This run uses the ASAP7 PDK with modified .lib files. The gates' delay, capacitance and power values were changed, so the results differ from those of the original ASAP7. The other PDK files (.lef, .gds, wire RC) are unchanged.

### src/rtl/led_sequence_player_pkg.sv
// Shared colour codes and controller state encoding for the LED sequence player.
// Colour code doubles as the LED bit index: 0 red, 1 blue, 2 green, 3 yellow.
package led_sequence_player_pkg;

  localparam logic [1:0] COLOR_RED    = 2'd0;
  localparam logic [1:0] COLOR_BLUE   = 2'd1;
  localparam logic [1:0] COLOR_GREEN  = 2'd2;
  localparam logic [1:0] COLOR_YELLOW = 2'd3;

  typedef enum logic [2:0] {
    ST_IDLE,
    ST_FETCH,
    ST_SHOW,
    ST_GAP,
    ST_FLASH_PRE,
    ST_FLASH_ON,
    ST_FLASH_OFF,
    ST_ECHO
  } state_t;

  function automatic int max2(input int a, input int b);
    return (a > b) ? a : b;
  endfunction

endpackage

### src/rtl/led_sequence_player_led_decoder.sv
// Combinational LED selector: all four, exactly one (by colour), or none.
// Latency 0; no flow control.
module led_decoder
  import led_sequence_player_pkg::*;
(
  input  logic [1:0] i_color,
  input  logic       i_one_hot_en,
  input  logic       i_all_en,
  output logic [3:0] o_leds
);

  always_comb begin
    o_leds = 4'b0000;
    if (i_all_en) begin
      o_leds = 4'b1111;
    end else if (i_one_hot_en) begin
      case (i_color)
        COLOR_RED:    o_leds = 4'b0001;
        COLOR_BLUE:   o_leds = 4'b0010;
        COLOR_GREEN:  o_leds = 4'b0100;
        COLOR_YELLOW: o_leds = 4'b1000;
        default:      o_leds = 4'b0000;
      endcase
    end
  end

endmodule

### src/rtl/led_sequence_player.sv
// Owns the four game LEDs: sequence playback, flash-all indication and player echo.
// All outputs registered; start/press are dropped while busy, flash_req preempts everything but a flash.
module led_sequence_player
  import led_sequence_player_pkg::*;
#(
  parameter int CLOCK_FREQ       = 50000000,
  parameter int ON_CYCLES        = CLOCK_FREQ / 2,
  parameter int OFF_CYCLES       = CLOCK_FREQ / 4,
  parameter int FLASH_ON_CYCLES  = CLOCK_FREQ,
  parameter int FLASH_OFF_CYCLES = CLOCK_FREQ / 2,
  parameter int FLASH_COUNT      = 3,
  parameter int ECHO_CYCLES      = CLOCK_FREQ / 5,
  parameter int MAX_LEN          = 32
) (
  input  logic       clock,
  input  logic       resetn,
  input  logic       start,
  input  logic [5:0] seq_len,
  output logic [4:0] seq_addr,
  input  logic [1:0] seq_color,
  input  logic       flash_req,
  input  logic       press_valid,
  input  logic [1:0] press_color,
  output logic       busy,
  output logic       done,
  output logic       flash_done,
  output logic       red_led,
  output logic       blue_led,
  output logic       green_led,
  output logic       yellow_led
);

  localparam int MAX_T = max2(max2(max2(ON_CYCLES, OFF_CYCLES),
                                   max2(FLASH_ON_CYCLES, FLASH_OFF_CYCLES)), ECHO_CYCLES);
  localparam int CW = (MAX_T > 1) ? $clog2(MAX_T) : 1;
  localparam int FW = (FLASH_COUNT > 1) ? $clog2(FLASH_COUNT) : 1;

  localparam logic [CW-1:0] LD_ON        = CW'(ON_CYCLES - 1);
  localparam logic [CW-1:0] LD_OFF       = CW'(OFF_CYCLES - 1);
  localparam logic [CW-1:0] LD_FLASH_ON  = CW'(FLASH_ON_CYCLES - 1);
  localparam logic [CW-1:0] LD_FLASH_OFF = CW'(FLASH_OFF_CYCLES - 1);
  localparam logic [CW-1:0] LD_ECHO      = CW'(ECHO_CYCLES - 1);
  localparam logic [FW-1:0] LD_FLASH_N   = FW'(FLASH_COUNT - 1);
  localparam logic [5:0]    MAX_LEN_L    = 6'(MAX_LEN);

  state_t        r_state;
  logic [CW-1:0] r_cnt;
  logic [FW-1:0] r_flash_left;
  logic [4:0]    r_idx;
  logic [5:0]    r_len;
  logic [1:0]    r_color;
  logic [4:0]    r_seq_addr;
  logic          r_busy;
  logic          r_done;
  logic          r_flash_done;
  logic [3:0]    r_leds;

  logic       w_cnt_zero;
  logic       w_last_step;
  logic       w_preempt;
  logic [5:0] w_len_clamped;
  logic [1:0] w_dec_color;
  logic       w_dec_one;
  logic       w_dec_all;
  logic [3:0] w_leds;

  assign w_cnt_zero    = (r_cnt == '0);
  assign w_last_step   = ({1'b0, r_idx} == (r_len - 6'd1));
  assign w_len_clamped = (seq_len > MAX_LEN_L) ? MAX_LEN_L : seq_len;
  assign w_preempt     = flash_req && ((r_state == ST_FETCH) || (r_state == ST_SHOW) ||
                                       (r_state == ST_GAP)   || (r_state == ST_ECHO));

  // LED image for the next cycle, so the LED register lines up with the state register.
  always_comb begin
    w_dec_color = r_color;
    w_dec_one   = 1'b0;
    w_dec_all   = 1'b0;
    case (r_state)
      ST_IDLE: begin
        if (flash_req) begin
          w_dec_all = 1'b1;
        end else if (!start && press_valid) begin
          w_dec_one   = 1'b1;
          w_dec_color = press_color;
        end
      end
      ST_FETCH: begin
        w_dec_one   = !flash_req;
        w_dec_color = seq_color;
      end
      ST_SHOW:      w_dec_one = !flash_req && !w_cnt_zero;
      ST_GAP:       w_dec_one = 1'b0;
      ST_FLASH_PRE: w_dec_all = 1'b1;
      ST_FLASH_ON:  w_dec_all = !w_cnt_zero;
      ST_FLASH_OFF: w_dec_all = w_cnt_zero && (r_flash_left != '0);
      ST_ECHO:      w_dec_one = !flash_req && !w_cnt_zero;
      default:      w_dec_one = 1'b0;
    endcase
  end

  led_decoder u_led_decoder (
    .i_color      (w_dec_color),
    .i_one_hot_en (w_dec_one),
    .i_all_en     (w_dec_all),
    .o_leds       (w_leds)
  );

  always_ff @(posedge clock or negedge resetn) begin
    if (!resetn) begin
      r_state      <= ST_IDLE;
      r_cnt        <= '0;
      r_flash_left <= '0;
      r_idx        <= '0;
      r_len        <= '0;
      r_color      <= COLOR_RED;
      r_seq_addr   <= '0;
      r_busy       <= 1'b0;
      r_done       <= 1'b0;
      r_flash_done <= 1'b0;
      r_leds       <= '0;
    end else begin
      r_done       <= 1'b0;
      r_flash_done <= 1'b0;
      r_leds       <= w_leds;
      if (w_preempt) begin
        r_state      <= ST_FLASH_PRE;
        r_flash_left <= LD_FLASH_N;
        r_busy       <= 1'b1;
      end else begin
        case (r_state)
          ST_IDLE: begin
            if (flash_req) begin
              r_state      <= ST_FLASH_ON;
              r_cnt        <= LD_FLASH_ON;
              r_flash_left <= LD_FLASH_N;
              r_busy       <= 1'b1;
            end else if (start) begin
              if (seq_len == 6'd0) begin
                r_done <= 1'b1;
              end else begin
                r_state    <= ST_FETCH;
                r_len      <= w_len_clamped;
                r_idx      <= '0;
                r_seq_addr <= '0;
                r_busy     <= 1'b1;
              end
            end else if (press_valid) begin
              r_state <= ST_ECHO;
              r_color <= press_color;
              r_cnt   <= LD_ECHO;
              r_busy  <= 1'b1;
            end
          end
          ST_FETCH: begin
            r_color <= seq_color;
            r_cnt   <= LD_ON;
            r_state <= ST_SHOW;
          end
          ST_SHOW: begin
            if (w_cnt_zero) begin
              r_cnt   <= LD_OFF;
              r_state <= ST_GAP;
            end else begin
              r_cnt <= r_cnt - 1'b1;
            end
          end
          ST_GAP: begin
            if (!w_cnt_zero) begin
              r_cnt <= r_cnt - 1'b1;
            end else if (w_last_step) begin
              r_state <= ST_IDLE;
              r_busy  <= 1'b0;
              r_done  <= 1'b1;
            end else begin
              r_idx      <= r_idx + 5'd1;
              r_seq_addr <= r_idx + 5'd1;
              r_state    <= ST_FETCH;
            end
          end
          ST_FLASH_PRE: begin
            r_cnt   <= LD_FLASH_ON;
            r_state <= ST_FLASH_ON;
          end
          ST_FLASH_ON: begin
            if (w_cnt_zero) begin
              r_cnt   <= LD_FLASH_OFF;
              r_state <= ST_FLASH_OFF;
            end else begin
              r_cnt <= r_cnt - 1'b1;
            end
          end
          ST_FLASH_OFF: begin
            if (!w_cnt_zero) begin
              r_cnt <= r_cnt - 1'b1;
            end else if (r_flash_left == '0) begin
              r_state      <= ST_IDLE;
              r_busy       <= 1'b0;
              r_flash_done <= 1'b1;
            end else begin
              r_flash_left <= r_flash_left - 1'b1;
              r_cnt        <= LD_FLASH_ON;
              r_state      <= ST_FLASH_ON;
            end
          end
          ST_ECHO: begin
            if (w_cnt_zero) begin
              r_state <= ST_IDLE;
              r_busy  <= 1'b0;
            end else begin
              r_cnt <= r_cnt - 1'b1;
            end
          end
          default: begin
            r_state <= ST_IDLE;
            r_busy  <= 1'b0;
          end
        endcase
      end
    end
  end

  assign seq_addr   = r_seq_addr;
  assign busy       = r_busy;
  assign done       = r_done;
  assign flash_done = r_flash_done;
  assign red_led    = r_leds[0];
  assign blue_led   = r_leds[1];
  assign green_led  = r_leds[2];
  assign yellow_led = r_leds[3];

endmodule

### config.mk
export PLATFORM = asap7
export DESIGN_NAME = led_sequence_player
export DESIGN_NICKNAME = d
export VERILOG_FILES = /design/src/rtl/led_sequence_player_pkg.sv /design/src/rtl/led_sequence_player_led_decoder.sv /design/src/rtl/led_sequence_player.sv
export SDC_FILE = /design/constraint.sdc
export NUM_CORES = 1
export LEC_CHECK = 0
export CAP_MARGIN = 20
export CORE_MARGIN = 1
export CORE_UTILIZATION = 60
export CORNER = TC
export DETAILED_ROUTE_END_ITERATION = 6
export DONT_BUFFER_PORTS = 1
export PLACE_DENSITY = 0.78
export SYNTH_ARGS = -nofsm -noshare
export SYNTH_HDL_FRONTEND = slang
export SYNTH_SLANG_ARGS = --single-unit
export TC_NLDM_LIB_FILES = /design/modified/asap7sc7p5t_AO_RVT_TT_nldm_211120.lib /design/modified/asap7sc7p5t_INVBUF_RVT_TT_nldm_220122.lib /design/modified/asap7sc7p5t_OA_RVT_TT_nldm_211120.lib /design/modified/asap7sc7p5t_SIMPLE_RVT_TT_nldm_211120.lib /design/modified/asap7sc7p5t_SEQ_RVT_TT_nldm_220123.lib
### constraint.sdc
# times in ps, capacitances in fF
create_clock -name clock -period 372 [get_ports clock]
set_input_delay 37.2 -clock clock [delete_from_list [all_inputs] [get_ports clock]]
set_output_delay 37.2 -clock clock [all_outputs]
set_load 0.5 [all_outputs]
### asap7_excerpts/config.mk
# From asap7/config.mk (excerpt)
# The design's config.mk overrides what is set with ?=.
export DONT_USE_CELLS          = *x1p*_ASAP7* *xp*_ASAP7*
export DONT_USE_CELLS          += SDF* ICG*
export MIN_ROUTING_LAYER       ?= M2
export MIN_CLK_ROUTING_LAYER   ?= M4
export MAX_ROUTING_LAYER       ?= M7
### asap7_excerpts/tech.lef
# From asap7/lef/asap7_tech_1x_201209.lef (excerpt)
LAYER M2
  TYPE ROUTING ;
  DIRECTION HORIZONTAL ;
  WIDTH 0.018 ;
  PITCH 0.045 0.036 ;
END M2
LAYER M3
  TYPE ROUTING ;
  DIRECTION VERTICAL ;
  PITCH 0.036 ;
  WIDTH 0.018 ;
END M3
LAYER M4
  TYPE ROUTING ;
  DIRECTION HORIZONTAL ;
  PITCH 0.048 ;
  WIDTH 0.024 ;
END M4
LAYER M5
  TYPE ROUTING ;
  DIRECTION VERTICAL ;
  PITCH 0.048 ;
  WIDTH 0.024 ;
END M5
LAYER M6
  TYPE ROUTING ;
  DIRECTION HORIZONTAL ;
  PITCH 0.064 ;
  WIDTH 0.032 ;
END M6
LAYER M7
  TYPE ROUTING ;
  DIRECTION VERTICAL ;
  PITCH 0.064 ;
  WIDTH 0.032 ;
  TYPE ROUTING ;
  DIRECTION VERTICAL ;
END M7
# From asap7/lef/asap7sc7p5t_28_R_1x_220121a.lef (excerpt)
SITE asap7sc7p5t
  CLASS CORE ;
  SIZE 0.054 BY 0.270 ;
END asap7sc7p5t
### asap7_excerpts/setRC.tcl
# From asap7/setRC.tcl (excerpt)
# Resistance in kohm and capacitance in fF, per um of wire. Final timing uses extracted values instead.
set_layer_rc -layer M2 -resistance 4.62311E-02 -capacitance 1.84542E-01
set_layer_rc -layer M3 -resistance 3.63251E-02 -capacitance 1.53955E-01
set_layer_rc -layer M4 -resistance 2.03083E-02 -capacitance 1.89434E-01
set_layer_rc -layer M5 -resistance 1.93005E-02 -capacitance 1.71593E-01
set_layer_rc -layer M6 -resistance 1.18619E-02 -capacitance 1.76146E-01
set_layer_rc -layer M7 -resistance 1.25311E-02 -capacitance 1.47030E-01
set_wire_rc -signal -resistance 3.23151E-02 -capacitance 1.73323E-01
set_wire_rc -clock -resistance 5.13971E-02 -capacitance 1.44549E-01
### asap7_excerpts/modified/cells.lib
/* modified .lib (not the original values) */
/* Excerpt of the modified library that the flow read. It holds, for a selection of cell families,
   the type with the most total area after synthesis of the first run. Some cells of the worst setup
   path after synthesis of the first run are included. Delay tables are given for some arcs of that
   path, cut to the rows and columns near its slews and loads. Where several tables fit an arc's
   edges, the slowest sets its delay; tables that set no delay on this path are left out. The other
   tables are samples, cut to their first index points. All files have the units and conditions of
   the first. Other cells, attributes and tables are omitted. */
/* /design/modified/asap7sc7p5t_AO_RVT_TT_nldm_211120.lib (modified) */
library (asap7sc7p5t_AO_RVT_TT_nldm_211120) {
  delay_model : table_lookup;
  capacitive_load_unit (1,ff);
  leakage_power_unit : "1pW";
  time_unit : "1ps";
  voltage_unit : "1V";
  nom_voltage : 0.7;
  lu_table_template (delay_template_7x7_x1) {
    variable_1 : input_net_transition;
    variable_2 : total_output_net_capacitance;
  }
  power_lut_template (power_template_7x7_x1) {
    variable_1 : input_transition_time;
    variable_2 : total_output_net_capacitance;
  }
  cell (AO21x1_ASAP7_75t_R) {
    area : 0.08748;
    leakage_power () {
      value : 67.9465;
    }
    pin (Y) {
      direction : output;
      function : "(A1 * A2) + (B)";
      max_capacitance : 46.08;
      timing () {
        related_pin : "A1";
        timing_sense : positive_unate;
        timing_type : combinational;
        cell_rise (delay_template_7x7_x1) {
          index_1 ("5, 10");
          index_2 ("0.72, 1.44");
          values ( \
            "14.3042, 17.1118", \
            "15.2547, 18.0609" \
          );
        }
      }
      internal_power () {
        related_pin : "B";
        when : "(!A1 * !A2)";
        rise_power (power_template_7x7_x1) {
          index_1 ("5, 10");
          index_2 ("0.72, 1.44");
          values ( \
            "0.104104, 0.10828", \
            "0.0998194, 0.103759" \
          );
        }
      }
    }
    pin (A1) {
      direction : input;
      capacitance : 0.494862;
      rise_capacitance : 0.494862;
      fall_capacitance : 0.487256;
    }
    pin (A2) {
      direction : input;
      capacitance : 0.507318;
      rise_capacitance : 0.507318;
      fall_capacitance : 0.506953;
    }
    pin (B) {
      direction : input;
      capacitance : 0.507956;
      rise_capacitance : 0.502414;
      fall_capacitance : 0.507956;
    }
  }
}
/* /design/modified/asap7sc7p5t_INVBUF_RVT_TT_nldm_220122.lib (modified) */
library (asap7sc7p5t_INVBUF_RVT_TT_nldm_211120) {
  lu_table_template (delay_template_7x7_x1) {
    variable_1 : input_net_transition;
    variable_2 : total_output_net_capacitance;
  }
  cell (BUFx2_ASAP7_75t_R) {
    area : 0.0729;
    leakage_power () {
      value : 94.1339;
    }
    pin (Y) {
      direction : output;
      function : "A";
      max_capacitance : 92.16;
    }
    pin (A) {
      direction : input;
      capacitance : 0.411395;
      rise_capacitance : 0.411395;
      fall_capacitance : 0.411357;
    }
  }
  cell (BUFx6f_ASAP7_75t_R) {
    area : 0.1458;
    pin (Y) {
      direction : output;
      function : "A";
      max_capacitance : 184.32;
      timing () {
        related_pin : "A";
        timing_sense : positive_unate;
        timing_type : combinational;
        cell_rise (delay_template_7x7_x1) {
          index_1 ("5, 10, 20, 40");
          index_2 ("2.88, 5.76");
          values ( \
            "12.7793, 14.886", \
            "14.2853, 16.3877", \
            "17.1612, 19.255", \
            "21.498, 23.6559" \
          );
        }
      }
    }
    pin (A) {
      direction : input;
      capacitance : 0.92621;
      rise_capacitance : 0.925301;
      fall_capacitance : 0.92621;
    }
  }
  cell (INVx1_ASAP7_75t_R) {
    area : 0.04374;
    leakage_power () {
      value : 24.5562;
    }
    pin (Y) {
      direction : output;
      function : "!A";
      max_capacitance : 46.08;
      timing () {
        related_pin : "A";
        timing_sense : negative_unate;
        timing_type : combinational;
        cell_rise (delay_template_7x7_x1) {
          index_1 ("5, 10, 20");
          index_2 ("0.72, 1.44");
          values ( \
            "6.07829, 8.6603", \
            "7.65544, 10.222", \
            "10.202, 13.4364" \
          );
        }
      }
    }
    pin (A) {
      direction : input;
      capacitance : 0.650924;
      rise_capacitance : 0.650924;
      fall_capacitance : 0.650629;
    }
  }
}
/* /design/modified/asap7sc7p5t_OA_RVT_TT_nldm_211120.lib (modified) */
library (asap7sc7p5t_OA_RVT_TT_nldm_211120) {
  lu_table_template (delay_template_7x7_x1) {
    variable_1 : input_net_transition;
    variable_2 : total_output_net_capacitance;
  }
  power_lut_template (power_template_7x7_x1) {
    variable_1 : input_transition_time;
    variable_2 : total_output_net_capacitance;
  }
  cell (OA211x2_ASAP7_75t_R) {
    area : 0.11664;
    pin (Y) {
      direction : output;
      function : "(A1 * B * C) + (A2 * B * C)";
      max_capacitance : 92.16;
      timing () {
        related_pin : "B";
        timing_sense : positive_unate;
        timing_type : combinational;
        when : "(A1 * A2 * C)";
        cell_fall (delay_template_7x7_x1) {
          index_1 ("5, 10, 20, 40");
          index_2 ("1.44, 2.88");
          values ( \
            "34.7391, 38.7081", \
            "36.467, 40.4693", \
            "39.7344, 43.7174", \
            "47.2505, 51.1808" \
          );
        }
      }
    }
    pin (A1) {
      direction : input;
      capacitance : 0.473449;
      rise_capacitance : 0.468629;
      fall_capacitance : 0.473449;
    }
    pin (A2) {
      direction : input;
      capacitance : 0.501401;
      rise_capacitance : 0.501151;
      fall_capacitance : 0.501401;
    }
    pin (B) {
      direction : input;
      capacitance : 0.381998;
      rise_capacitance : 0.381998;
      fall_capacitance : 0.375923;
    }
    pin (C) {
      direction : input;
      capacitance : 0.39232;
      rise_capacitance : 0.39232;
      fall_capacitance : 0.38398;
    }
  }
  cell (OA21x2_ASAP7_75t_R) {
    area : 0.10206;
    leakage_power () {
      value : 81.7981;
    }
    pin (Y) {
      direction : output;
      function : "(A1 * B) + (A2 * B)";
      max_capacitance : 92.16;
      internal_power () {
        related_pin : "B";
        when : "(!A1 * A2)";
        rise_power (power_template_7x7_x1) {
          index_1 ("5, 10, 20");
          index_2 ("1.44, 2.88, 5.76");
          values ( \
            "0.132157, 0.138543, 0.145023", \
            "0.129339, 0.135533, 0.142178", \
            "0.126155, 0.129023, 0.13624" \
          );
        }
      }
    }
    pin (A1) {
      direction : input;
      capacitance : 0.538043;
      rise_capacitance : 0.530731;
      fall_capacitance : 0.538043;
    }
    pin (A2) {
      direction : input;
      capacitance : 0.567344;
      rise_capacitance : 0.566406;
      fall_capacitance : 0.567344;
    }
    pin (B) {
      direction : input;
      capacitance : 0.555474;
      rise_capacitance : 0.555474;
      fall_capacitance : 0.548158;
    }
  }
}
/* /design/modified/asap7sc7p5t_SIMPLE_RVT_TT_nldm_211120.lib (modified) */
library (asap7sc7p5t_SIMPLE_RVT_TT_nldm_211120) {
  lu_table_template (delay_template_7x7_x1) {
    variable_1 : input_net_transition;
    variable_2 : total_output_net_capacitance;
  }
  cell (AND3x1_ASAP7_75t_R) {
    area : 0.08748;
    leakage_power () {
      value : 37.2812;
    }
    pin (Y) {
      direction : output;
      function : "(A * B * C)";
      max_capacitance : 46.08;
    }
    pin (A) {
      direction : input;
      capacitance : 0.448214;
      rise_capacitance : 0.447718;
      fall_capacitance : 0.448214;
    }
    pin (B) {
      direction : input;
      capacitance : 0.420291;
      rise_capacitance : 0.420291;
      fall_capacitance : 0.411237;
    }
    pin (C) {
      direction : input;
      capacitance : 0.41974;
      rise_capacitance : 0.41974;
      fall_capacitance : 0.409851;
    }
  }
  cell (AND5x2_ASAP7_75t_R) {
    area : 0.2916;
    pin (Y) {
      direction : output;
      function : "(A * B * C * D * E)";
      max_capacitance : 368.64;
      timing () {
        related_pin : "E";
        timing_sense : positive_unate;
        timing_type : combinational;
        cell_rise (delay_template_7x7_x1) {
          index_1 ("5, 10");
          index_2 ("5.76, 11.52");
          values ( \
            "61.5669, 77.7975", \
            "63.0132, 79.2878" \
          );
        }
      }
    }
    pin (A) {
      direction : input;
      capacitance : 0.758035;
      rise_capacitance : 0.753586;
      fall_capacitance : 0.758035;
    }
    pin (B) {
      direction : input;
      capacitance : 0.721218;
      rise_capacitance : 0.721218;
      fall_capacitance : 0.695272;
    }
    pin (C) {
      direction : input;
      capacitance : 0.743142;
      rise_capacitance : 0.743142;
      fall_capacitance : 0.716695;
    }
    pin (D) {
      direction : input;
      capacitance : 0.72019;
      rise_capacitance : 0.72019;
      fall_capacitance : 0.689077;
    }
    pin (E) {
      direction : input;
      capacitance : 0.71055;
      rise_capacitance : 0.71055;
      fall_capacitance : 0.680654;
    }
  }
  cell (MAJx2_ASAP7_75t_R) {
    area : 0.13122;
    leakage_power () {
      value : 108.153;
    }
    pin (Y) {
      direction : output;
      function : "(A * B) + (A * C) + (B * C)";
      max_capacitance : 92.16;
      timing () {
        related_pin : "A";
        timing_sense : positive_unate;
        timing_type : combinational;
        cell_rise (delay_template_7x7_x1) {
          index_1 ("5, 10");
          index_2 ("1.44, 2.88");
          values ( \
            "18.9717, 22.3381", \
            "20.2631, 23.6228" \
          );
        }
      }
    }
    pin (A) {
      direction : input;
      capacitance : 0.579689;
      rise_capacitance : 0.579336;
      fall_capacitance : 0.579689;
    }
    pin (B) {
      direction : input;
      capacitance : 1.09388;
      rise_capacitance : 1.08521;
      fall_capacitance : 1.09388;
    }
    pin (C) {
      direction : input;
      capacitance : 0.93024;
      rise_capacitance : 0.93024;
      fall_capacitance : 0.929433;
    }
  }
  cell (NAND2x1_ASAP7_75t_R) {
    area : 0.08748;
    leakage_power () {
      value : 66.6019;
    }
    pin (Y) {
      direction : output;
      function : "(!A) + (!B)";
      max_capacitance : 46.08;
      timing () {
        related_pin : "A";
        timing_sense : negative_unate;
        timing_type : combinational;
        cell_rise (delay_template_7x7_x1) {
          index_1 ("5, 10");
          index_2 ("0.72, 1.44, 2.88");
          values ( \
            "7.26397, 9.33891, 13.386", \
            "8.46475, 10.6078, 14.6413" \
          );
        }
      }
    }
    pin (A) {
      direction : input;
      capacitance : 0.990183;
      rise_capacitance : 0.990183;
      fall_capacitance : 0.953971;
    }
    pin (B) {
      direction : input;
      capacitance : 0.990331;
      rise_capacitance : 0.988843;
      fall_capacitance : 0.990331;
    }
  }
  cell (NOR2x1_ASAP7_75t_R) {
    area : 0.08748;
    leakage_power () {
      value : 31.1839;
    }
    pin (Y) {
      direction : output;
      function : "(!A * !B)";
      max_capacitance : 46.08;
    }
    pin (A) {
      direction : input;
      capacitance : 0.981333;
      rise_capacitance : 0.944468;
      fall_capacitance : 0.981333;
    }
    pin (B) {
      direction : input;
      capacitance : 0.996836;
      rise_capacitance : 0.996836;
      fall_capacitance : 0.994416;
    }
  }
  cell (NOR2x2_ASAP7_75t_R) {
    area : 0.1458;
    pin (Y) {
      direction : output;
      function : "(!A * !B)";
      max_capacitance : 92.16;
      timing () {
        related_pin : "B";
        timing_sense : negative_unate;
        timing_type : combinational;
        cell_fall (delay_template_7x7_x1) {
          index_1 ("10, 20, 40");
          index_2 ("1.44, 2.88");
          values ( \
            "9.44929, 11.9785", \
            "12.1579, 15.3933", \
            "15.8806, 20.3337" \
          );
        }
      }
    }
    pin (A) {
      direction : input;
      capacitance : 1.89217;
      rise_capacitance : 1.82539;
      fall_capacitance : 1.89217;
    }
    pin (B) {
      direction : input;
      capacitance : 2.00981;
      rise_capacitance : 2.00981;
      fall_capacitance : 2.00265;
    }
  }
  cell (OR3x1_ASAP7_75t_R) {
    area : 0.08748;
    leakage_power () {
      value : 37.5389;
    }
    pin (Y) {
      direction : output;
      function : "(A) + (B) + (C)";
      max_capacitance : 46.08;
      timing () {
        related_pin : "A";
        timing_sense : positive_unate;
        timing_type : combinational;
        cell_rise (delay_template_7x7_x1) {
          index_1 ("5, 10, 20");
          index_2 ("0.72, 1.44");
          values ( \
            "15.3004, 18.8197", \
            "17.2275, 20.7401", \
            "20.5337, 24.0549" \
          );
        }
      }
    }
    pin (A) {
      direction : input;
      capacitance : 0.609254;
      rise_capacitance : 0.609254;
      fall_capacitance : 0.607094;
    }
    pin (B) {
      direction : input;
      capacitance : 0.569654;
      rise_capacitance : 0.557995;
      fall_capacitance : 0.569654;
    }
    pin (C) {
      direction : input;
      capacitance : 0.569948;
      rise_capacitance : 0.557202;
      fall_capacitance : 0.569948;
    }
  }
  cell (TIEHIx1_ASAP7_75t_R) {
    area : 0.04374;
    leakage_power () {
      value : 0.333197;
    }
    pin (H) {
      direction : output;
      function : "1";
    }
  }
  cell (XNOR2x2_ASAP7_75t_R) {
    area : 0.16038;
    leakage_power () {
      value : 122.999;
    }
    pin (Y) {
      direction : output;
      function : "(A * B) + (!A * !B)";
      max_capacitance : 92.16;
      timing () {
        related_pin : "A";
        timing_sense : positive_unate;
        timing_type : combinational;
        when : "B";
        cell_rise (delay_template_7x7_x1) {
          index_1 ("5, 10, 20");
          index_2 ("1.44, 2.88, 5.76");
          values ( \
            "15.8643, 18.5416, 23.1395", \
            "16.7008, 19.3777, 23.9765", \
            "18.3294, 20.9975, 25.5792" \
          );
        }
      }
    }
    pin (A) {
      direction : input;
      capacitance : 0.972655;
      rise_capacitance : 0.968393;
      fall_capacitance : 0.972655;
    }
    pin (B) {
      direction : input;
      capacitance : 0.940348;
      rise_capacitance : 0.940348;
      fall_capacitance : 0.83577;
    }
  }
}
/* /design/modified/asap7sc7p5t_SEQ_RVT_TT_nldm_220123.lib (modified) */
library (asap7sc7p5t_SEQ_RVT_TT_nldm_220123) {
  lu_table_template (delay_template_7x7) {
    variable_1 : input_net_transition;
    variable_2 : total_output_net_capacitance;
  }
  power_lut_template (passive_power_template_7x1) {
    variable_1 : input_transition_time;
  }
  cell (DFFASRHQNx1_ASAP7_75t_R) {
    area : 0.37908;
    leakage_power () {
      value : 106.765;
    }
    pin (QN) {
      direction : output;
      function : "IQN";
      max_capacitance : 46.08;
      timing () {
        related_pin : "CLK";
        timing_sense : non_unate;
        timing_type : rising_edge;
        cell_rise (delay_template_7x7) {
          index_1 ("5, 10, 20");
          index_2 ("0.72, 1.44");
          values ( \
            "41.5417, 45.7428", \
            "42.9387, 47.1384", \
            "45.6565, 49.8703" \
          );
        }
      }
    }
    pin (CLK) {
      direction : input;
      capacitance : 0.449012;
      rise_capacitance : 0.449012;
      fall_capacitance : 0.447263;
      internal_power () {
        when : "(!D * !RESETN * !SETN * !QN)";
        rise_power (passive_power_template_7x1) {
          index_1 ("5, 10, 20");
          values ( \
            "0.277695, 0.274672, 0.269597" \
          );
        }
      }
    }
    pin (D) {
      direction : input;
      capacitance : 0.544829;
      rise_capacitance : 0.544829;
      fall_capacitance : 0.541992;
    }
    pin (RESETN) {
      direction : input;
      capacitance : 0.717596;
      rise_capacitance : 0.717596;
      fall_capacitance : 0.715204;
    }
    pin (SETN) {
      direction : input;
      capacitance : 1.04707;
      rise_capacitance : 1.04492;
      fall_capacitance : 1.04707;
    }
    ff (IQN,IQNN) {
      clear : "!SETN";
      clocked_on : "CLK";
      next_state : "!D";
      preset : "!RESETN";
    }
  }
}
# results with the modified .lib
== The excerpt's cells in the synthesized netlist of the first run ==
{| class="wikitable"
|+ Instances and area
! cell type !! count !! area of all instances (um^2)
|-
| DFFASRHQNx1 || 51 || 19.333
|-
| OA21x2 || 35 || 3.572
|-
| AO21x1 || 32 || 2.799
|-
| AND3x1 || 23 || 2.012
|-
| INVx1 || 46 || 2.012
|-
| NAND2x1 || 23 || 2.012
|-
| OR3x1 || 23 || 2.012
|-
| BUFx2 || 26 || 1.895
|-
| OA211x2 || 14 || 1.633
|-
| AND5x2 || 3 || 0.875
|-
| XNOR2x2 || 5 || 0.802
|-
| NOR2x1 || 8 || 0.700
|-
| NOR2x2 || 2 || 0.292
|-
| MAJx2 || 2 || 0.262
|-
| BUFx6f || 1 || 0.146
|-
| TIEHIx1 || 1 || 0.044
|-
| types not in the excerpt (26) || 137 || 17.059
|-
| total || 432 || 57.460
|}

== Worst setup path after synthesis of the first run, arc by arc ==
No wires, ideal clock.

* Kind: register to register
* Launch clock arrival: 0.0 ps

{| class="wikitable"
|+ Arc by arc
! cell type !! timing arc !! edges !! input slew (ps) !! load (fF) !! cell delay (ps)
|-
| DFFASRHQNx1 || CLK to QN || rise to rise || 0.0 || 0.93 || 41.3
|-
| BUFx6f || A to Y || rise to rise || 17.1 || 3.91 || 17.1
|-
| AND5x2 || E to Y || rise to rise || 8.9 || 4.11 || 58.0
|-
| AND4x2 || C to Y || rise to rise || 35.0 || 3.85 || 59.8
|-
| AND5x2 || D to Y || rise to rise || 34.4 || 3.12 || 61.2
|-
| NOR2x2 || B to Y || rise to fall || 29.7 || 2.15 || 15.8
|-
| OA211x2 || B to Y || fall to fall || 16.0 || 1.17 || 37.7
|-
| OAI22x1 || A2 to Y || fall to rise || 14.5 || 0.54 || 12.2
|}

* Arrival time: 303.2 ps
* Required time: 349.5 ps
* Path slack: 46.3 ps

# results with the modified .lib
==> results of run 1 <==
through the flow:
step | utilization | total power, W | instance area (um2) | instances | worst slack (ps)
6_report | 0.674 | 0.000238 | 61.9 | 552 | 15.5
5_1_grt | 0.674 | 0.000243 | 61.9 | 552 | 10.8
4_1_cts | 0.673 | 0.000239 | 61.9 | 551 | 19.2
3_5_place_dp | 0.658 | 0.000138 | 60.5 | 536 | 27.9
3_3_place_gp | 0.658 | 0.000138 | 60.5 | 536 | 32.4
2_1_floorplan | - | 0.000139 | 59.6 | 482 | 46.3
metal layers:
layer  global-route usage  vias up  wire length (um)
M7                      0        -                 0
M6                      0        0                 0
M5                 0.0205        0                28
M4                 0.0186       31               124
M3                  0.228      310               609
M2                  0.240     2362               399
M1                      -     1602                 -
cell usage after synthesis, types with 6 or more instances:
| library cell | count |
|---|---|
| OR3x1 | 23 |
| OAI22x1 | 14 |
| AO21x1 | 32 |
| AND5x1 | 7 |
| AND2x2 | 13 |
| OA211x2 | 14 |
| NAND2x1 | 23 |
| OAI21x1 | 14 |
| AND3x1 | 23 |
| INVx1 | 46 |
| OA21x2 | 35 |
| AND4x1 | 7 |
| NOR2x1 | 8 |
| AOI21x1 | 14 |
| BUFx2 | 26 |
| OR4x1 | 8 |
| OR2x2 | 11 |
| OA31x2 | 6 |
| AO32x1 | 6 |
| DFFASRHQNx1 | 51 |
state kept, by name (all words and copies together) (netlist names):
register,flops
r_state,3
r_flash_left,2
done,1
r_leds,4
r_cnt,26
r_color,2
flash_done,1
busy,1
seq_addr,5
r_len,6
power breakdown:
| group | internal, W | switching, W | total [W] | leakage [nW] |
|---|---|---|---|---|
| sequential | 0.000127 | 0 | 0.000127 | 3.55 |
| combinational | 0.00000220 | 0.00000893 | 0.0000112 | 24.0 |
| clock | 0.0000435 | 0.0000561 | 0.0000996 | 0.711 |
logic make-up (layout without fill, tap and decap cells):
| logic type | after synthesis | after routing | synth area share |
|---|---|---|---|
| AO/OA/AOI/OAI | 149 | 149 | 0.303 |
| AND/OR/NAND/NOR | 143 | 143 | 0.251 |
| XOR/XNOR | 8 | 8 | 0.0223 |
| buffers and inverters | 78 | 78 | 0.0817 |
| other | 1 | 51 | 0.000761 |
| flip-flops | 51 | 51 | 0.336 |
| adder cells (fa/ha/maj) | 2 | 2 | 0.00457 |
critical path: stages, from the launching register on:
cell	delay (ps)
DFFASRHQNx1	64
AND5x2	64
AND3x4	47
AND5x2	67
OA21x2	38
AND4x1	39
OR3x1	21
final timing paths:
path,startpoint,end,slack [ps],cells past startpoint
setup / recovery,r_cnt[3]$_DFFE_PN0P_,r_state[1]$_DFFE_PN0P_,16,6
hold / removal,seq_color[1],r_color[1]$_DFFE_PN0P_,2,3
setup reg to reg,r_cnt[3]$_DFFE_PN0P_,r_state[1]$_DFFE_PN0P_,16,6
hold reg to reg,r_color[0]$_DFFE_PN0P_,r_color[0]$_DFFE_PN0P_,46,1
max in group asynchronous,resetn,r_color[0]$_DFFE_PN0P_,311,1
min in group asynchronous,resetn,r_cnt[0]$_DFFE_PN0P_,20,1
layout make-up:
cell class              instances  area (um2)  share of cell area
multi-input cells             302        33.4               0.539
flip-flops and latches         51        19.3               0.312
tie cells                      51        2.23              0.0360
repair buffers                 24        2.04              0.0330
well taps                      70        2.04              0.0330
inverters                      46        2.01              0.0325
clock buffers                   6       0.685              0.0111
clock inverters                 2       0.204             0.00330
timing repair:
item	4_1_cts	5_1_grt
hold buffers	7	1
endpoints found under the hold margin	56	1
setup buffers	0	0
placed cells by master, fill, tap and decap left out, types with 4 or more instances in the layout:
| cell | count |
|---|---|
| NAND2x1 | 23 |
| INVx1 | 46 |
| AO22x1 | 5 |
| OR2x2 | 11 |
| AO21x1 | 32 |
| AND4x2 | 5 |
| BUFx2 | 13 |
| TIEHIx1 | 51 |
| OA211x2 | 14 |
| AND4x1 | 7 |
| OR3x1 | 23 |
| AND2x2 | 13 |
| OAI22x1 | 14 |
| AND5x1 | 7 |
| OA21x2 | 35 |
| DFFASRHQNx1 | 51 |
| BUFx3 | 15 |
| NOR2x1 | 8 |
| OR4x1 | 8 |
| AO32x1 | 6 |
| AOI22x1 | 4 |
| XNOR2x2 | 5 |
| AOI21x1 | 14 |
| AND3x1 | 23 |
| OA31x2 | 6 |
| OAI21x1 | 14 |
| NAND3x1 | 4 |
==> key figures, run 1 <==
Worst setup path
  • WS Path Type: reg2reg
  • Nature of the critical path endpoint: register
  • Startpoint class of the critical path: register
  • CP arrival: slightly below 400 ps
  • Worst-path maximum fanout: 11
  • CP Data Required Time: between 400 and 500 ps

Floorplan
  • Io pins: 27
  • Die H: between 10 and 15 um
  • Num rows: 35
  • Core Region: 91.9 um2
  • Initial Util: 0.626
  • Die width: around 12 um
  • Die area: 139 um2

Drt
  • ANT nets after route: 0
  • # DRC: 0
  • DRT iter0 DRCs: between 100 and 150
  • Routed Wire Length: between 1 and 1.5 mm
  • Post-DR vias/cell: between 7 and 8
  • Wire length per cell: about 2.1 um
  • Via count: 4305
  • Initial DRT Pass Iterations: 4

STA
  • WHS: ~2.1 ps
  • Final Max Tran Viols: 0
  • Worst-Margin Slew: about 190 ps
  • Max-slew headroom: 0.400
  • Unrepaired setup endpoints after global routing: no
  • Clock Skews: just under 7 ps
  • Final worst-path cycle share: 0.958
  • Fin crit period: about 360 ps
  • Fin Setup TNS: 0 ps
  • Final Hold Fails: 0
  • Fmax: about 2.8 GHz
  • Setup violators final: 0

Place
  • PortBufs: 0
  • Routability Congestion: roughly 0.60
  • DPL Wire Length: between 800 and 900 um

Layout
  • Area Growth Syn to Fin: 7.79%
  • Final nets: approximately 500
  • Ant diodes: 0
  • Final-layout fill cell count: 497
  • Fraction of layout cells with a size suffix above 1: 0.286

Synthesis
  • Synth Area per Inst: about 0.13 um2
  • Synth Instances: around 430
  • Dominant synthesized flop cell: DFFASRHQNx1
  • Synth area leader: DFFASRHQNx1
  • Number of synthesized register bits: between 50 and 60
  • Yosys cell types: 42
  • Netlist Area Pre-Place: roughly 57 um2
  • Asr flop ratio synth: 1.00
  • Ys Warns: 1
  • Synth top area cells: DFFASRHQNx1 34%, OA21x2 6.2%, AO21x1 4.9%
  • Synth top area share: 0.336
  • Seq/Total Area, Yosys: 0.336

GRT
  • Vias in the first global route: 3943
  • First-pass GRT wire length: ~1.9 mm
  • Gr ovfl total: 0
  • GR Util All Layers: 0.105
  • Largest net degree at the start of global routing: 52

Clocking
  • Max H-tree Level: 2
  • TritonCTS clock tree: done
  • Skew-Pair Late Insertion Delay: 52 ps
  • CTS Buffer Depth: 2
  • CTS sink cnt: between 50 and 60
  • Total CTS buffers: 5
  • Clk Tree Root Cell: BUFx2
  • Clock transition at the registers of the reported paths: around 45 ps
  • Post_cts resized: 0

Worst hold path
  • Hold Crit Class: in2reg

Flow run
  • Max_cap viols: 0

Pwr
  • VDD IR-drop max: 1.88 mV
  • PwrDens: roughly 3800 nW/um2
  • Leak Pwr: roughly 28 nW

Outcome
  • Status: finished, final reports clean
No activity file was read; power rests on OpenSTA's default activity.
==> run 2, diff against run 1 <==
--- a/config.mk
+++ b/config.mk
@@ -9,9 +9,11 @@
 export CORE_MARGIN = 1
 export CORE_UTILIZATION = 60
 export CORNER = TC
+export CTS_CLUSTER_SIZE = 28
 export DETAILED_ROUTE_END_ITERATION = 6
 export DONT_BUFFER_PORTS = 1
 export PLACE_DENSITY = 0.78
+export SETUP_SLACK_MARGIN = 30.0
 export SYNTH_ARGS = -nofsm -noshare
 export SYNTH_HDL_FRONTEND = slang
 export SYNTH_SLANG_ARGS = --single-unit
# results with the modified .lib
==> run 2 against run 1 <==
Clock power is essentially flat; fmax increased by 4.9%; sequential share of layout area fell by 0.79 points; non-clock buffer count rose by 15; final cell count grew 2.7%; setup slack improved by 17 ps; largest cell class unchanged.
==> key figures, run 2 (synthesis results as in run 1) <==
Layout
  • Multi-input gate area: 33.6 um2 (+0.57%)
  • Area Growth Syn to Fin: 10.6%
  • Max FFs per register: 26 (unchanged)
  • Sequential Area: 19.3 um2 (unchanged)
  • Highest-count cells in the layout ignoring fill and taps: 51 x DFFASRHQNx1, 51 x TIEHIx1, 46 x INVx1
  • Ant diodes: 0 (unchanged)
  • Largest register by flop count: r_cnt
  • Final nets: 511 (+3.0%)
  • Final-layout fill cell count: 498 (+0.20%)
  • Fraction of layout cells with a size suffix above 1: 0.312 (+0.0256)

STA
  • WHS: 1.55 ps (-0.596 ps)
  • Fin Setup TNS: 0 ps (unchanged)
  • Final Hold Fails: 0 (unchanged)
  • Unrepaired setup endpoints after global routing: yes
  • Fmax: 2.94 GHz (+4.9%)
  • Final WS setup: 32.3 ps (+16.8 ps)
  • Clock Skews: 6.55 ps (-0.242 ps)
  • Max-slew headroom: 0.410 (+0.0101)
  • Worst-Margin Slew: 189 ps (-3.24 ps)
  • Final worst-path cycle share: 0.913 (-0.0451)
  • Final Max Tran Viols: 0 (unchanged)
  • Setup violators final: 0 (unchanged)
  • Fin crit period: 340 ps (-16.8 ps)

Worst setup path
  • Worst r2r path cells: 6 (unchanged)
  • Slowest stage delay, CP: 64 ps (-3 ps)
  • CP most frequent cell: AND5x2
  • R2R setup slack: 32 ps (+17 ps)
  • CP Data Required Time: 406 ps (-5 ps)
  • CP arrival: 374 ps (-21 ps)
  • Worst r2r dst: r_cnt[5]$_DFFE_PN0P_
  • Startpoint class of the critical path: register
  • Nature of the critical path endpoint: register
  • Crit-path slowest cell: AND5x2
  • RR Startpoint: r_cnt[1]$_DFFE_PN0P_
  • Cells along the critical path: AND5x2, AND4x2, AND5x2, NOR2x2, OA211x2, OAI22x1
  • Worst-path maximum fanout: 7 (-4)
  • WS Path Type: reg2reg

GRT
  • Largest net degree at the start of global routing: 52 (unchanged)
  • M2 usage: 0.241 (+0.000876)
  • First-pass GRT wire length: 1.91 mm (+0.16%)
  • Gr ovfl total: 0 (unchanged)
  • Vias in the first global route: 3966 (+0.58%)
  • GR Layer Usage M3: 0.226 (-0.00134)
  • Global route hottest layer: M2
  • GR Util All Layers: 0.105 (+0.000262)
  • M4 Usage GRT: 0.0183 (-0.000291)

Clocking
  • CTS Buffer Depth: 2 (unchanged)
  • TritonCTS clock tree: done
  • Max H-tree Level: 2 (unchanged)
  • Total CTS buffers: 5 (unchanged)
  • Clock transition at the registers of the reported paths: 45 ps (about the same)
  • Skew-Pair Late Insertion Delay: 51 ps (about the same)
  • CTS sink cnt: 51 (unchanged)
  • Clk Tree Root Cell: BUFx2

Place
  • PortBufs: 0 (unchanged)
  • Routability Congestion: 0.597 (unchanged)
  • DPL Wire Length: 868 um (unchanged)
  • Setup WS pre-CTS: 27.9 ps (unchanged)

Drt
  • WL M3: 625 um (+2.6%)
  • DRT iter0 DRCs: 120 (-4.0%)
  • Wire length per cell: 2.08 um (-0.88%)
  • Initial DRT Pass Iterations: 4 (unchanged)
  • Post-DR vias/cell: 7.64 (-2.1%)
  • Routed Wire Length: 1.18 mm (+1.8%)
  • Via count: 4331 (+0.60%)
  • M2 wire length: 390 um (-2.3%)
  • ANT nets after route: 0 (unchanged)
  • # DRC: 0 (unchanged)
  • M4 routed WL: 135 um (+8.9%)

Pwr
  • PwrDens: 3740 nW/um2 (-2.6%)
  • VDD IR-drop max: 1.89 mV (+0.13%)
  • Leak Pwr: 30.7 nW (+8.6%)

Worst hold path
  • Hold path endpoint: r_color[1]$_DFFE_PN0P_
  • Min-Delay Startpoint: seq_color[1]
  • Hold Crit Class: in2reg
  • Worst Hold Depth: 3 (unchanged)

Floorplan
  • Die H: 11.8 um (unchanged)
  • Die width: 11.8 um (unchanged)
  • Initial Util: 0.626 (unchanged)
  • Die area: 139 um2 (unchanged)
  • Io pins: 27 (unchanged)
  • Core Region: 91.9 um2 (unchanged)
  • Num rows: 35 (unchanged)

Outcome
  • Status: finished, final reports clean

Flow run
  • Max_cap viols: 0 (unchanged)
-- run 2: cell types whose count changed in the layout (fill, tap and decap cells not counted) --
cell	delta
AND3x1	-1
AND3x2	+1
AND5x1	-1
AND5x2	+1
BUFx3	+13
BUFx6f	+2
-- run 2: worst max-delay path by stage --
stage / start / endpoint / slack (ps)
2_1_floorplan: r_cnt[0]$_DFFE_PN0P_ / r_cnt[5]$_DFFE_PN0P_ / 46
3_3_place_gp: r_cnt[3]$_DFFE_PN0P_ / r_cnt[4]$_DFFE_PN0P_ / 32
3_5_place_dp: r_cnt[3]$_DFFE_PN0P_ / r_cnt[4]$_DFFE_PN0P_ / 28
4_1_cts: r_cnt[3]$_DFFE_PN0P_ / r_cnt[21]$_DFFE_PN0P_ / 29
5_1_grt: r_cnt[1]$_DFFE_PN0P_ / r_cnt[5]$_DFFE_PN0P_ / 28
6_report: r_cnt[1]$_DFFE_PN0P_ / r_cnt[5]$_DFFE_PN0P_ / 32
-- run 2: critical path: cells and delay by family (launching register included) --
family	cells	cell delay [ps]
flops	1	59
compound gates	2	52
simple gates	4	210
-- run 2: where the power goes --
group | switching [W] | total, W | internal (W)
clock | 0.0000559 | 0.0000995 | 0.0000435
combinational | 0.00000892 | 0.0000111 | 0.00000220
sequential | 0 | 0.000127 | 0.000127
-- run 2: layer usage --
metal	vias up	share of wire
M1	1632	-
M4	35	0.11
M7	-	0
M5	0	0.026
M6	0	0
M2	2345	0.33
M3	319	0.53
-- run 2: area by class of cell --
| class | count | share of cell area |
|---|---|---|
| tie cells | 51 | 0.0351 |
| repair buffers | 39 | 0.0546 |
| well taps | 70 | 0.0321 |
| multi-input cells | 302 | 0.528 |
| clock buffers | 6 | 0.0108 |
| inverters | 46 | 0.0317 |
| clock inverters | 2 | 0.00321 |
| flip-flops and latches | 51 | 0.304 |
-- run 2: timing repair --
action / CTS / global route
pin swaps: 1 / 2
setup buffers: 5 / 10
endpoints found under the hold margin: 56 / 1
setup endpoints to repair: 8 / 5
gates resized for setup: 0 / 2
hold buffers: 7 / 1
-- run 2: through the flow --
stage,power (W),cells,util,instance area (um2)
floorplan,0.000139,482,-,59.6
global placement,0.000138,536,0.658,60.5
detailed placement,0.000138,536,0.658,60.5
CTS,0.000239,556,0.679,62.4
global route,0.000243,567,0.692,63.6
finish,0.000237,567,0.692,63.6
==> run 3, diff against run 2 <==
--- a/config.mk
+++ b/config.mk
@@ -12,7 +12,8 @@
 export CTS_CLUSTER_SIZE = 28
 export DETAILED_ROUTE_END_ITERATION = 6
 export DONT_BUFFER_PORTS = 1
-export PLACE_DENSITY = 0.78
+export PLACE_DENSITY = 0.81
+export RECOVER_POWER = 100
 export SETUP_SLACK_MARGIN = 30.0
 export SYNTH_ARGS = -nofsm -noshare
 export SYNTH_HDL_FRONTEND = slang
# results with the modified .lib
==> run 3 against run 2 <==
Register-to-register slack got worse by 11 ps; sequential power barely moved; via count rose by 0.44%; combinational power barely moved; core utilization fell by 1.0 points; sequential share of layout area rose by 0.45 points; final cell count fell by 0.71%; global-route usage fell by 0.27 points; first-iteration DRC count fell by 21%; critical path type unchanged; largest cell class unchanged.
==> key figures, run 3 (synthesis results as in run 1) <==
Outcome
  • Status: finished, final reports clean

Floorplan
  • Initial Util: 0.626 (unchanged)
  • Core Region: 91.9 um2 (unchanged)
  • Die area: 139 um2 (unchanged)
  • Num rows: 35 (unchanged)
  • Io pins: 27 (unchanged)
  • Die H: 11.8 um (unchanged)
  • Die width: 11.8 um (unchanged)

STA
  • Max-slew headroom: 0.413 (+0.00297)
  • Fin crit period: 351 ps (+11.2 ps)
  • Final Hold Fails: 0 (unchanged)
  • Final worst-path cycle share: 0.943 (+0.0301)
  • Unrepaired setup endpoints after global routing: yes
  • Worst-Margin Slew: 188 ps (-0.950 ps)
  • Setup violators final: 0 (unchanged)
  • Clock Skews: 5.57 ps (-0.974 ps)
  • Fmax: 2.85 GHz (-3.2%)
  • Fin Setup TNS: 0 ps (unchanged)
  • WHS: 5.87 ps (+4.32 ps)
  • Final Max Tran Viols: 0 (unchanged)

Worst setup path
  • R2R setup slack: 21 ps (-11 ps)
  • CP most frequent cell: AND5x2
  • Worst r2r dst: r_cnt[5]$_DFFE_PN0P_
  • CP delay by family, top: simple AND/OR/NAND/NOR gates
  • Worst setup startpoint: r_cnt[0]$_DFFE_PN0P_
  • WS Path Type: reg2reg
  • WP buf/inv: 1 (+1)
  • Nature of the critical path endpoint: register
  • RR Startpoint: r_cnt[0]$_DFFE_PN0P_
  • Worst-path maximum fanout: 8 (+1)
  • Worst r2r path cells: 7 (+1)
  • CP arrival: 382 ps (+8 ps)
  • Crit-path slowest cell: AND5x2
  • CP Data Required Time: 403 ps (-3 ps)
  • Startpoint class of the critical path: register
  • Cells along the critical path: AND5x2, BUFx3, AND4x1, AND5x2, NOR2x2, OA211x2, OAI22x1
  • Slowest stage delay, CP: 68 ps (+4 ps)

Layout
  • Fraction of layout cells with a size suffix above 1: 0.296 (-0.0157)
  • Area Growth Syn to Fin: 8.98%
  • Max FFs per register: 26 (unchanged)
  • Highest-count cells in the layout ignoring fill and taps: 51 x DFFASRHQNx1, 51 x TIEHIx1, 46 x INVx1
  • Final nets: 507 (-0.78%)
  • Largest register by flop count: r_cnt
  • Ant diodes: 0 (unchanged)

Pwr
  • Leak Pwr: 29.3 nW (-4.6%)
  • Clock Power Share: 0.393 (-0.026)
  • Psw: 0.0000569 W (-12%)
  • Sw Share: 0.250 (-0.0227)
  • Pint: 0.000171 W (-1.2%)
  • Sequential share of power: 0.559 (+0.025)
  • VDD IR-drop max: 1.39 mV (-26%)
  • PwrDens: 3630 nW/um2 (-2.8%)
  • Combinational fraction of design power: 0.048 (about the same)

Worst hold path
  • Min-Delay Startpoint: press_color[0]
  • Hold path endpoint: r_color[0]$_DFFE_PN0P_
  • Worst Hold Depth: 3 (unchanged)
  • Hold Crit Class: in2reg

Drt
  • DRT iter0 DRCs: 95 (-21%)
  • Initial DRT Pass Iterations: 4 (unchanged)
  • # DRC: 0 (unchanged)
  • Via count: 4350 (+0.44%)
  • Post-DR vias/cell: 7.73 (+1.2%)
  • ANT nets after route: 0 (unchanged)
  • Wire length per cell: 2.05 um (-1.6%)
  • Routed Wire Length: 1.16 mm (-2.3%)

Flow run
  • Max_cap viols: 0 (unchanged)

GRT
  • GR Util All Layers: 0.102 (-0.00267)
  • First-pass GRT wire length: 1.85 mm (-2.7%)
  • Gr ovfl total: 0 (unchanged)
  • Largest net degree at the start of global routing: 52 (unchanged)
  • Vias in the first global route: 3944 (-0.55%)

Clocking
  • CTS sink cnt: 51 (unchanged)
  • Skew-Pair Late Insertion Delay: 49 ps (-3 ps)
  • Total CTS buffers: 5 (unchanged)
  • Post_cts resized: 0 (unchanged)
  • TritonCTS clock tree: done
  • Clk Tree Root Cell: BUFx2
  • CTS Buffer Depth: 2 (unchanged)
  • Max H-tree Level: 2 (unchanged)
  • Clock transition at the registers of the reported paths: 36 ps (-9 ps)

Place
  • DPL Wire Length: 866 um (-0.13%)
  • Routability Congestion: 0.581 (-2.7%)
  • PortBufs: 0 (unchanged)
-- run 3: layout make-up --
cell class              count  area, um2
repair buffers             34       2.80
well taps                  70       2.04
clock buffers               8      0.758
inverters                  46       2.01
fillers                   472       29.2
multi-input cells         303       33.4
tie cells                  51       2.23
flip-flops and latches     51       19.3
-- run 3: worst reg2reg max path, stage delays in order (launching register included) --
cell and delay [ps]:
DFFASRHQNx1 55, AND5x2 55, BUFx3 22, AND4x1 63, AND5x2 70, NOR2x2 19, OA211x2 39, OAI22x1 13
-- run 3: power groups by stage --
stage / registers (W) / clock network [W] / logic (W)
final: 0.000127 / 0.0000894 / 0.0000110
after global routing: 0.000127 / 0.0000950 / 0.0000118
after CTS: 0.000127 / 0.0000906 / 0.0000106
after detailed placement: 0.000132 / 0 / 0.00000629
after global placement: 0.000132 / 0 / 0.00000626
after floorplan: 0.000132 / 0 / 0.00000724
-- run 3: what timing repair did --
item                                    4_1_cts  5_1_grt
cloned                                        0        1
endpoints found under the setup margin        7        6
hold buffers                                  6        1
pin swaps                                     0        2
setup buffers                                 4        1
endpoints found under the hold margin        56        1
-- run 3: stage by stage --
stage,setup WS [ps],instances,utilization,total power [W],cell area (um2)
2_1_floorplan,46.3,482,-,0.000139,59.6
3_3_place_gp,33.3,542,0.663,0.000138,60.9
3_5_place_dp,27.3,542,0.663,0.000138,60.9
4_1_cts,32.5,560,0.681,0.000228,62.5
5_1_grt,16.1,563,0.682,0.000234,62.6
6_report,21.1,563,0.682,0.000228,62.6
-- run 3: worst max path at each step --
| stage | cells after the start | end | slack, ps |
|---|---|---|---|
| after floorplan | 7 | r_cnt[5]$_DFFE_PN0P_ | 46 |
| after global placement | 6 | r_state[1]$_DFFE_PN0P_ | 33 |
| after detailed placement | 7 | r_cnt[5]$_DFFE_PN0P_ | 27 |
| after CTS | 7 | r_cnt[5]$_DFFE_PN0P_ | 33 |
| after global routing | 7 | r_cnt[5]$_DFFE_PN0P_ | 16 |
| final | 7 | r_cnt[5]$_DFFE_PN0P_ | 21 |
-- run 3: layer usage --
layer	part of all wire	vias up	wire length [um]	track usage
M5	0.025	0	29	0.0226
M2	0.33	2400	380	0.224
M6	0	0	0	0
M3	0.54	299	624	0.228
M4	0.10	25	121	0.0218
M7	0	-	0	0
M1	-	1626	-	-
